### src/rtl/param_fifo.sv
// Synchronous FIFO with a registered read port, threshold flags, flush and
// sticky overflow/underflow reporting. All status flags are decoded from count_q.
module param_fifo #(
    parameter int DATA_WIDTH = 8,
    parameter int PTR_SIZE   = 5,
    parameter int AF_THRESH  = 28,
    parameter int AE_THRESH  = 4
) (
    input  logic                  clk,
    input  logic                  rst,
    input  logic                  flush,
    input  logic                  wr_en,
    input  logic [DATA_WIDTH-1:0] data_in,
    input  logic                  rd_en,
    output logic [DATA_WIDTH-1:0] data_out,
    output logic                  rd_valid,
    output logic                  empty,
    output logic                  full,
    output logic                  almost_empty,
    output logic                  almost_full,
    output logic [PTR_SIZE:0]     count,
    input  logic                  clr_err,
    output logic                  overflow,
    output logic                  underflow
);

    localparam int DEPTH = 2 ** PTR_SIZE;
    localparam logic [PTR_SIZE:0] DEPTH_C = (PTR_SIZE + 1)'(DEPTH);
    localparam logic [PTR_SIZE:0] AF_C    = (PTR_SIZE + 1)'(AF_THRESH);
    localparam logic [PTR_SIZE:0] AE_C    = (PTR_SIZE + 1)'(AE_THRESH);

    logic [DATA_WIDTH-1:0] mem_q [DEPTH];

    logic [PTR_SIZE-1:0]   wr_ptr_q, wr_ptr_d;
    logic [PTR_SIZE-1:0]   rd_ptr_q, rd_ptr_d;
    logic [PTR_SIZE:0]     count_q, count_d;
    logic [DATA_WIDTH-1:0] data_out_q, data_out_d;
    logic                  rd_valid_q, rd_valid_d;
    logic                  overflow_q, overflow_d;
    logic                  underflow_q, underflow_d;

    logic empty_c, full_c;
    logic rd_acc, wr_acc;

    assign empty_c = (count_q == '0);
    assign full_c  = (count_q == DEPTH_C);

    // Flush masks both requests, so it also suppresses the error conditions.
    assign rd_acc = !flush && rd_en && !empty_c;
    assign wr_acc = !flush && wr_en && (!full_c || rd_acc);

    always_comb begin
        wr_ptr_d    = wr_ptr_q;
        rd_ptr_d    = rd_ptr_q;
        count_d     = count_q;
        data_out_d  = data_out_q;
        rd_valid_d  = 1'b0;
        overflow_d  = overflow_q;
        underflow_d = underflow_q;

        if (clr_err) begin
            overflow_d  = 1'b0;
            underflow_d = 1'b0;
        end

        if (flush) begin
            wr_ptr_d = '0;
            rd_ptr_d = '0;
            count_d  = '0;
        end else begin
            if (wr_en && !wr_acc) overflow_d = 1'b1;
            if (rd_en && empty_c) underflow_d = 1'b1;
            if (wr_acc) wr_ptr_d = wr_ptr_q + 1'b1;
            if (rd_acc) begin
                rd_ptr_d   = rd_ptr_q + 1'b1;
                data_out_d = mem_q[rd_ptr_q];
                rd_valid_d = 1'b1;
            end
            case ({wr_acc, rd_acc})
                2'b10:   count_d = count_q + 1'b1;
                2'b01:   count_d = count_q - 1'b1;
                default: count_d = count_q;
            endcase
        end
    end

    // Storage carries no reset so it can map onto block RAM.
    always_ff @(posedge clk) begin
        if (wr_acc) mem_q[wr_ptr_q] <= data_in;
    end

    always_ff @(posedge clk or posedge rst) begin
        if (rst) begin
            wr_ptr_q    <= '0;
            rd_ptr_q    <= '0;
            count_q     <= '0;
            data_out_q  <= '0;
            rd_valid_q  <= 1'b0;
            overflow_q  <= 1'b0;
            underflow_q <= 1'b0;
        end else begin
            wr_ptr_q    <= wr_ptr_d;
            rd_ptr_q    <= rd_ptr_d;
            count_q     <= count_d;
            data_out_q  <= data_out_d;
            rd_valid_q  <= rd_valid_d;
            overflow_q  <= overflow_d;
            underflow_q <= underflow_d;
        end
    end

    assign data_out     = data_out_q;
    assign rd_valid     = rd_valid_q;
    assign count        = count_q;
    assign empty        = empty_c;
    assign full         = full_c;
    assign almost_empty = (count_q <= AE_C);
    assign almost_full  = (count_q >= AF_C);
    assign overflow     = overflow_q;
    assign underflow    = underflow_q;

endmodule

### config.mk
export PLATFORM = asap7
export DESIGN_NAME = param_fifo
export DESIGN_NICKNAME = d
export VERILOG_FILES = /design/src/rtl/param_fifo.sv
export SDC_FILE = /design/constraint.sdc
export NUM_CORES = 1
export LEC_CHECK = 0
export ABC_AREA = 1
export BUFFER_PORTS_ARGS = -buffer_cell BUFx3_ASAP7_75t_R
export CAP_MARGIN = 20
export CORE_MARGIN = 0.75
export CORE_UTILIZATION = 40
export CORNER = TC
export CTS_CLUSTER_DIAMETER = 15
export DETAILED_ROUTE_END_ITERATION = 12
export PLACE_DENSITY_LB_ADDON = 0.1
export SLEW_MARGIN = 0
export SYNTH_ARGS = -nofsm -noshare
export SYNTH_HDL_FRONTEND = slang
export SYNTH_SLANG_ARGS = --single-unit
### constraint.sdc
# times in ps, capacitances in fF
create_clock -name clk -period 440 [get_ports clk]
set_input_delay 0 -clock clk [delete_from_list [all_inputs] [get_ports clk]]
set_output_delay 0 -clock clk [all_outputs]
set_load 2 [all_outputs]
==> results.py, run 1 <==
metrics = {
    "yosys": {
        "ys_seq_elements": 283,
        "synth-main-ff-cell": "DFFHQNx1",
        "synthArstFlopShare_pct": 9.54,
        "synth.avg_cell_area_um2": 0.126,
        "ys_warn_count": 1,
        "netlist_area_um2": 201,
        "seq_area_frac_synth_pct": 42.1,
        "synth_cell_types": 37,
        "syn_inst": 1601,
    },
    "power_and_ir_drop": {
        "p_sw_share_pct": 31.3,
        "combPwrFrac_pct": 31.8,
        "vdd_ir_drop_max_v": 0.00322,
        "clockPowerShare_pct": 26.4,
        "cellLeakagePower_nw": 199,
        "power.switching_w": 0.000679,
        "internal_power_w": 0.00149,
        "power-per-cell-area_nw_per_um2": 10100,
        "pwr-share-seq_pct": 41.8,
    },
    "worst_hold_path": {
        "holdPathStages": 5,
        "hp-class": "input port to register",
        "min_to": "mem_q[24][3]",
        "hold_start": "data_in[3]",
    },
    "floorplanning": {
        "io_pins": 35,
        "start_util_pct": 40.6,
        "die_y_um": 23.9,
        "rows": 82,
        "die_x_um": 23.9,
        "fp.dieArea_um2": 573,
        "coreArea_um2": 496,
    },
    "setup_path": {
        "crit_path_frequent_cell": "NAND2x2",
        "setup.worst_path.start_class": "register",
        "slowest_delay_ps": 84,
        "crit_required_ps": 512,
        "worstReg2RegEnd": "mem_q[29][6]",
        "path_class": "register to register",
        "r2r_start": "count[2]",
        "path_cells": "NAND2x2 -> NOR2x2 -> AND3x2 -> AOI21x1 -> AND3x1 -> BUFx3 -> NAND2x2 -> NAND2x1 -> OA21x2 -> BUFx2",
        "reg2reg_slack_ps": 30,
        "cp-end-kind": "register",
        "crit_fanout": 16,
        "rr_worst_depth": 10,
        "slowest_stage": "DFFASRHQNx1",
        "crit_arrival_ps": 483,
    },
    "layout": {
        "antenna_cells": 0,
        "fillCellCount": 2590,
        "layout-drive-gt1-share_pct": 22.5,
        "syn2layout_area_growth_pct": 6.01,
        "final_cell_area_um2": 214,
        "fin_nets": 1667,
    },
    "route": {
        "vias_per_cell": 7.30,
        "detail_route.wl_per_cell_um": 2.56,
        "finalWirelength_um": 4670,
        "drc_errors": 0,
        "drt.antenna.violating_nets": 0,
        "drtIter0Drc": 313,
        "vias": 13300,
        "drt_pass1_iterations": 3,
    },
    "clocking": {
        "clock_latency_ps": 89,
        "cts_buffers": 18,
        "cts_tree": "built",
        "clockRootBuffer": "BUFx8",
        "cts.path.max_buffers": 3,
        "htree_levels": 1,
        "clock_sinks": 283,
        "postCtsSetupRepairBufs": 0,
        "cts.clk_slew.worst_paths_ps": 16,
    },
    "sta": {
        "skew_ps": 8.17,
        "fmax_mhz": 2440,
        "drv_slew": 0,
        "period_share_pct": 93.3,
        "period_minus_slack_ps": 410,
        "worstMarginPinSlew_ps": 252,
        "maxSlewHeadroom_pct": 21.2,
        "final_hold_viol_count": 0,
        "finalSetupTns_ps": 0,
        "holdWs_ps": 2.97,
        "setup_viol": 0,
        "rsz0062_at_grt": "false",
    },
    "grt": {
        "grt_pass1_wl_um": 6910,
        "grt-ovfl-total": 0,
        "grt_max_degree": 70,
        "grt_usage_pct": 9.67,
        "grt_pass1_vias": 11800,
    },
    "flow_run": {
        "maxCapViolCount": 0,
    },
    "place": {
        "io_buffers": 34,
        "placed_area_um2": 203,
        "gp_congestion": 0.562,
        "dp_hpwl_um": 2960,
    },
    "outcome": {
        "status": "complete, no violations",
    },
}
-- power by group through the flow --
stage          combinational (W)  clock (W)  sequential, W
2_1_floorplan           0.000573          0       0.000920
3_3_place_gp            0.000683          0       0.000931
3_5_place_dp            0.000683          0       0.000931
4_1_cts                 0.000695   0.000582       0.000908
5_1_grt                 0.000724   0.000604       0.000909
6_report                0.000688   0.000572       0.000907
-- cells in the mapped netlist, types with 8 or more instances --
cell type / n / area [um2]
BUFx3: 14 / 1.22
AO22x1: 19 / 2.49
DFFASRHQNx1: 27 / 10.2
AO21x1: 252 / 22.0
AOI221x1: 20 / 4.08
NAND2x2: 34 / 4.96
OAI21x1: 40 / 4.67
OR3x1: 12 / 1.05
INVx1: 245 / 10.7
AO221x1: 21 / 3.06
AND3x1: 21 / 1.84
AND2x2: 13 / 1.14
OA21x2: 143 / 14.6
NOR2x1: 213 / 18.6
BUFx6f: 21 / 3.06
AND4x1: 8 / 0.816
AO21x2: 16 / 1.63
DFFHQNx1: 256 / 74.6
NAND2x1: 103 / 9.01
AOI21x1: 17 / 1.98
BUFx2: 72 / 5.25
-- kinds of logic after synthesis --
kind of cell	count (synthesis)	share of synthesized area, %
and+or+nand+nor	412	19.2
DFF	283	42.1
other	1	0.0217
AOI/OAI and AO/OA	541	27.9
buffers and inverters	358	10.3
adders and majority gates	1	0.101
xor gates and xnor gates	5	0.398
-- flip-flops by register name (all words and copies together) (netlist names) --
name,flops
rd_valid,1
rd_ptr_q,5
mem_q,256
underflow,1
overflow,1
count,6
wr_ptr_q,5
data_out,8
-- worst max-delay path, delay by kind of cell, from the launching register on --
kind            cells  cell delay (ps)
simple gates        6              174
compound gates      2               68
flops               1               84
buf+inv             2               59
-- stage by stage --
step	utilization, %	power, W	setup WS [ps]	std cells
3_5_place_dp	40.9	0.00161	49.9	1742
3_3_place_gp	40.9	0.00161	53.0	1742
6_report	43.0	0.00217	29.5	1827
5_1_grt	43.0	0.00224	14.6	1827
4_1_cts	43.0	0.00218	33.4	1827
2_1_floorplan	-	0.00149	77.7	1627
-- timing repair --
| item | in CTS | in global routing |
|---|---|---|
| endpoints found under the setup margin | 0 | 0 |
| gates resized for setup | 0 | 0 |
| hold buffers | 54 | 0 |
| endpoints found under the hold margin | 108 | 0 |
-- routing by layer --
layer,global-route usage (%),up-vias,share of wire (%),wire [um]
M7,0,-,0,0
M6,0,0,0,0
M5,1.24,0,1.2,56
M4,1.67,43,7.1,330
M3,19.5,477,48,2230
M2,24.5,7574,44,2050
M1,-,5238,-,-
-- layout make-up --
class                           count  area [um2]  area share, %
Tie cell                           27        1.18          0.553
Multi-Input combinational cell    959        95.8           44.9
Tap cell                          164        4.78           2.24
Sequential cell                   283        84.9           39.7
Timing Repair Buffer              114        9.30           4.36
Clock inverter                      2       0.146         0.0683
Clock buffer                       29        6.47           3.03
Inverter                          249        11.0           5.15
-- how the worst max path moves through the flow --
stage,from,end,slack [ps],cells after the start
floorplan,count[1],mem_q[20][1],78,11
global placement,count[2],mem_q[29][2],53,9
detailed placement,count[2],mem_q[21][2],50,9
CTS,count[2],mem_q[29][6],33,10
global route,count[2],mem_q[29][6],15,10
finish,count[2],mem_q[29][6],30,10
-- layout by cell type (no fill, tap or decap), types with 2 or more instances in the layout --
cell type	n
AO221x1	21
TIEHIx1	27
INVx3	3
AND3x1	21
AO21x1	252
AO32x1	3
BUFx2	62
XOR2x2	4
AO21x2	16
OAI21x1	40
AND4x1	8
NAND3x1	3
AO22x1	19
DFFHQNx1	256
DFFASRHQNx1	27
BUFx16f	16
BUFx4f	2
NOR2x2	2
NAND2x2	34
INVx1	242
OAI22x1	2
OA21x2	143
AOI21x1	17
BUFx3	58
BUFx6f	2
AOI221x1	20
NAND2x1	103
BUFx8	3
OR3x1	12
OA211x2	7
INVx2	6
NOR2x1	213
AND2x2	13
No activity file was read; power rests on OpenSTA's default activity.
==> run 2: changes to the inputs <==
==> constraint.sdc (replaced) <==
# times in ps, capacitances in fF
create_clock -name clk -period 440 [get_ports clk]
set_input_delay 22 -clock clk [delete_from_list [all_inputs] [get_ports clk]]
set_output_delay 22 -clock clk [all_outputs]
set_load 2 [all_outputs]
==> results.py, run 2 (synthesis gave the netlist of run 1 again) <==
metrics = {
    "outcome": {
        "status": "complete, no violations",
    },
    "flow_run": {
        "maxCapViolCount": 0,
    },
    "grt": {
        "grt_max_degree": 70,
        "grt_pass1_wl_um": 6800,
        "grt_pass1_vias": 11500,
        "grt-ovfl-total": 0,
        "grt_usage_pct": 9.52,
    },
    "power_and_ir_drop": {
        "vdd_ir_drop_max_v": 0.00321,
        "cellLeakagePower_nw": 198,
        "clockPowerShare_pct": 26.8,
        "p_sw_share_pct": 31.4,
        "power.switching_w": 0.000684,
        "combPwrFrac_pct": 31.6,
        "internal_power_w": 0.00149,
        "power-per-cell-area_nw_per_um2": 10300,
        "pwr-share-seq_pct": 41.6,
    },
    "place": {
        "io_buffers": 34,
        "gp_congestion": 0.562,
        "dp_hpwl_um": 2970,
    },
    "setup_path": {
        "crit_arrival_ps": 487,
        "setup.worst_path.start_class": "register",
        "path_class": "register to register",
        "crit_fanout": 16,
        "cp-end-kind": "register",
        "crit_required_ps": 511,
    },
    "layout": {
        "largest-register": "mem_q",
        "ff_latch_area_um2": 84.9,
        "syn2layout_area_growth_pct": 5.43,
        "fillCellCount": 2617,
        "layout_commonest_cell": "DFFHQNx1",
        "final_cell_mix": "DFFHQNx1, AO21x1, INVx1, NOR2x1, OA21x2",
        "multiInputGateArea_um2": 95.8,
        "layout-drive-gt1-share_pct": 21.5,
        "largest_reg_flops": 256,
        "fin_nets": 1647,
        "utilization_pct": 42.8,
        "antenna_cells": 0,
    },
    "floorplanning": {
        "coreArea_um2": 496,
        "rows": 82,
        "io_pins": 35,
        "die_y_um": 23.9,
        "start_util_pct": 40.6,
        "die_x_um": 23.9,
        "fp.dieArea_um2": 573,
    },
    "clocking": {
        "ctsResizeCount": 0,
        "htree_levels": 1,
        "cts_buffers": 18,
        "cts.clk_slew.worst_paths_ps": 19,
        "clock_sinks": 283,
        "clockRootBuffer": "BUFx8",
        "cts_tree": "built",
        "postCtsSetupRepairBufs": 0,
        "clock_latency_ps": 90,
        "cts.path.max_buffers": 3,
    },
    "route": {
        "drt.antenna.violating_nets": 0,
        "vias": 13200,
        "wl_m2_um": 2080,
        "vias_per_cell": 7.31,
        "drtIter0Drc": 193,
        "finalWirelength_um": 4650,
        "wl_m4_um": 300,
        "drt_pass1_iterations": 4,
        "drc_errors": 0,
        "detail_route.wl_per_cell_um": 2.57,
        "m3WireLength_um": 2210,
    },
    "sta": {
        "fmax_mhz": 2410,
        "period_share_pct": 94.5,
        "skew_ps": 10.1,
        "maxSlewHeadroom_pct": 22.7,
        "setup_viol": 0,
        "finalSetupTns_ps": 0,
        "worstMarginPinSlew_ps": 247,
        "drv_slew": 0,
        "final_hold_viol_count": 0,
        "rsz0062_at_grt": "false",
        "period_minus_slack_ps": 416,
    },
    "worst_hold_path": {
        "hp-class": "input port to register",
    },
}
==> run 2: path summary, 6_finish.rpt <==
check / startpoint / end / slack (ps) / cells after the start
min reg2reg: mem_q[14][4] / mem_q[14][4] / 64 / 2
min: data_in[4] / mem_q[4][4] / 10 / 5
max in group asynchronous: rst / wr_ptr_q[3] / 383 / 3
min in group asynchronous: rst / data_out[4] / 11 / 3
max: count[2] / mem_q[13][7] / 24 / 10
max reg2reg: count[2] / mem_q[13][7] / 24 / 10
==> run 2: critical path, stage by stage, from the launching register on <==
cell         delay [ps]
DFFASRHQNx1          84
NAND2x2              29
NOR2x2               16
AND3x2               22
AOI21x1              44
AND3x1               39
BUFx3                44
NAND2x2              44
NAND2x1              22
OA21x2               24
BUFx2                17
==> run 2: final cells by class <==
type,instances,area share (%)
multi-input combinational,959,45.1
clock buffer,28,3.10
inverter,249,5.18
clock inverter,3,0.103
sequential,283,40.0
tie,27,0.556
timing repair buffer,94,3.74
tap,164,2.25
==> run 2: power groups by stage <==
| stage | sequential, W | clock, W | combinational (W) |
|---|---|---|---|
| floorplan | 0.000920 | 0 | 0.000573 |
| global placement | 0.000930 | 0 | 0.000684 |
| detailed placement | 0.000931 | 0 | 0.000684 |
| CTS | 0.000907 | 0.000593 | 0.000692 |
| global route | 0.000908 | 0.000614 | 0.000721 |
| finish | 0.000905 | 0.000585 | 0.000688 |
==> run 2: repair_timing <==
| item | 4_1_cts | 5_1_grt |
|---|---|---|
| endpoints found under the hold margin | 103 | 3 |
| setup endpoints to repair | 0 | 0 |
| hold buffers | 32 | 3 |
==> run 2: per-stage QoR <==
| step | hold slack (ps) | cell area, um2 | instances | total power [W] | worst slack, ps |
|---|---|---|---|---|---|
| floorplan | 32.8 | 203 | 1627 | 0.00149 | 77.7 |
| global placement | 51.2 | 203 | 1741 | 0.00161 | 55.4 |
| detailed placement | 50.3 | 203 | 1741 | 0.00161 | 50.8 |
| CTS | 0.112 | 212 | 1804 | 0.00219 | 31.9 |
| global route | 8.00 | 212 | 1807 | 0.00224 | 17.2 |
| finish | 9.77 | 212 | 1807 | 0.00218 | 24.3 |
==> run 2: layer usage <==
metal / share of wire (%) / track usage, %
M7: 0 / 0
M6: 0 / 0
M5: 1.1 / 1.19
M4: 6.5 / 1.50
M3: 48 / 19.1
M2: 45 / 24.4
==> run 3: changes to the inputs <==
--- a/config.mk
+++ b/config.mk
@@ -5,7 +5,6 @@
 export SDC_FILE = /design/constraint.sdc
 export NUM_CORES = 1
 export LEC_CHECK = 0
-export ABC_AREA = 1
 export BUFFER_PORTS_ARGS = -buffer_cell BUFx3_ASAP7_75t_R
 export CAP_MARGIN = 20
 export CORE_MARGIN = 0.75
==> results.py, run 3 <==
metrics = {
    "yosys": {
        "netlist_area_um2": 199,
        "ys_seq_elements": 283,
        "synth_cell_types": 37,
        "synth.most_common_cell": "DFFHQNx1",
        "ys_warn_count": 1,
        "seq_area_frac_synth_pct": 42.6,
        "synth_top_cells_by_count": "DFFHQNx1, NAND2x1, AO21x1",
        "synth-main-ff-cell": "DFFHQNx1",
        "synth_top_area_cell": "DFFHQNx1",
        "synth_area_leaders": "DFFHQNx1, NAND2x1, AO21x1, OA21x2, NOR2x1",
        "syn_inst": 1544,
        "synth.avg_cell_area_um2": 0.129,
        "synthArstFlopShare_pct": 9.54,
        "synth_top_area_share_pct": 37.5,
    },
    "route": {
        "m3WireLength_um": 2060,
        "wl_m2_um": 2140,
        "drt.antenna.violating_nets": 0,
        "finalWirelength_um": 4590,
        "vias_per_cell": 7.69,
        "wl_m4_um": 340,
        "drt_pass1_iterations": 4,
        "detail_route.wl_per_cell_um": 2.69,
        "drtIter0Drc": 277,
        "drc_errors": 0,
        "vias": 13200,
    },
    "layout": {
        "layout_commonest_cell": "DFFHQNx1",
        "final_cell_mix": "DFFHQNx1, NAND2x1, AO21x1, OA21x2, NOR2x1",
        "fin_nets": 1548,
        "antenna_cells": 0,
        "largest_reg_flops": 256,
        "syn2layout_area_growth_pct": 4.04,
        "final_cell_area_um2": 207,
        "largest-register": "mem_q",
        "layout-drive-gt1-share_pct": 29.9,
    },
    "power_and_ir_drop": {
        "internal_power_w": 0.00151,
        "pwr-share-seq_pct": 44.4,
        "combPwrFrac_pct": 27.8,
        "vdd_ir_drop_max_v": 0.00444,
        "power-per-cell-area_nw_per_um2": 10400,
        "power.switching_w": 0.000649,
        "power_w": 0.00216,
        "p_sw_share_pct": 30.0,
        "clockPowerShare_pct": 27.8,
        "cellLeakagePower_nw": 194,
    },
    "floorplanning": {
        "io_pins": 35,
        "fp.dieArea_um2": 567,
        "die_y_um": 23.8,
        "die_x_um": 23.8,
        "coreArea_um2": 493,
        "rows": 82,
        "start_util_pct": 40.4,
    },
    "grt": {
        "grt-ovfl-total": 0,
        "grt_pass1_wl_um": 6760,
        "grt_max_degree": 77,
        "grt_pass1_vias": 11200,
        "grt_usage_pct": 9.71,
    },
    "setup_path": {
        "r2r_start": "count[0]",
        "cp-endpoint": "mem_q[15][4]",
        "crit_required_ps": 511,
        "setup.worst_path.start_class": "register",
        "worstReg2RegEnd": "mem_q[15][4]",
        "crit_fanout": 16,
        "reg2reg_slack_ps": 57,
        "cp-end-kind": "register",
        "rr_worst_depth": 6,
        "path_class": "register to register",
        "setup.worst_path.start": "count[0]",
        "crit_arrival_ps": 454,
    },
    "place": {
        "io_buffers": 34,
        "gp_congestion": 0.566,
        "placed_area_um2": 198,
        "dp_hpwl_um": 2900,
    },
    "sta": {
        "period_share_pct": 87.0,
        "fmax_mhz": 2610,
        "drv_slew": 0,
        "worstMarginPinSlew_ps": 257,
        "rsz0062_at_grt": "false",
        "final_hold_viol_count": 0,
        "period_minus_slack_ps": 383,
        "skew_ps": 9.29,
        "maxSlewHeadroom_pct": 19.6,
        "setup_viol": 0,
        "finalSetupTns_ps": 0,
    },
    "clocking": {
        "cts.path.max_buffers": 3,
        "clock_sinks": 283,
        "postCtsSetupRepairBufs": 0,
        "cts_buffers": 18,
        "clockRootBuffer": "BUFx8",
        "clock_latency_ps": 89,
        "htree_levels": 1,
        "cts.clk_slew.worst_paths_ps": 19,
        "cts_tree": "built",
    },
    "flow_run": {
        "maxCapViolCount": 0,
    },
    "worst_hold_path": {
        "hp-class": "input port to register",
    },
    "outcome": {
        "status": "complete, no violations",
    },
}
[run 3: cell type report]
class	instances	area, um2
Clock buffer	29	6.91
Tie cell	27	1.18
Tap cell	164	4.78
Clock inverter	3	0.437
Multi-Input combinational cell	995	95.6
Fill cell	2451	285
Timing Repair Buffer	89	8.06
Sequential cell	283	84.9
Inverter	119	5.26
[run 3: how the worst min path moves through the flow]
stage                     from  cells after the start            to  slack, ps
CTS                      rd_en                      5     underflow          7
detailed placement     clr_err                      3      overflow         51
global route        data_in[6]                      3  mem_q[17][6]          7
finish              data_in[6]                      3  mem_q[16][6]          8
floorplan           data_in[6]                      1  mem_q[18][6]         30
global placement       clr_err                      3     underflow         51
[run 3: per-layer routing]
metal	part of all wire, %	global-route usage (%)	vias up
M1	-	-	5061
M2	46	26.2	7463
M3	45	18.1	569
M4	7.4	1.81	57
M5	1.3	1.31	0
M6	0	0	0
M7	0	0	-
[run 3: through the flow]
step | util (%) | hold slack (ps) | cells | setup slack (ps)
global route | 42.0 | 6.73 | 1709 | 51.7
finish | 42.0 | 7.74 | 1709 | 57.3
CTS | 42.0 | 6.96 | 1709 | 65.4
global placement | 40.2 | 50.8 | 1656 | 69.1
detailed placement | 40.2 | 50.5 | 1656 | 66.8
floorplan | - | 30.2 | 1570 | 86.5
[run 3: timing repair]
action | in CTS | in global routing
hold buffers | 21 | 0
resized for setup | 0 | 0
hold endpoints to repair | 188 | 0
[run 3: power by group through the flow]
stage                     clock, W  combinational, W  sequential [W]
after floorplan                  0          0.000509        0.000967
after global placement           0          0.000597        0.000982
after detailed placement         0          0.000597        0.000982
after CTS                 0.000610          0.000603        0.000960
after global routing      0.000632          0.000630        0.000963
final                     0.000601          0.000600        0.000959
[run 3: cell families (layout without fill, tap and decap cells)]
logic type,Yosys count,in the layout,synth area share (%)
AND/OR/NAND/NOR,524,524,23.4
other,1,27,0.0220
adder cells (fa/ha/maj),1,1,0.103
buffers and inverters,265,240,9.32
XOR/XNOR,3,3,0.242
AO/OA/AOI/OAI,467,467,24.3
flip-flops,283,283,42.6
[run 3: worst max-delay path: stages, from the launching register on]
cell	delay, ps
DFFASRHQNx1	79
AND5x2	52
AND3x2	31
OR4x1	77
OR2x2	63
NAND2x1	22
OA21x2	24
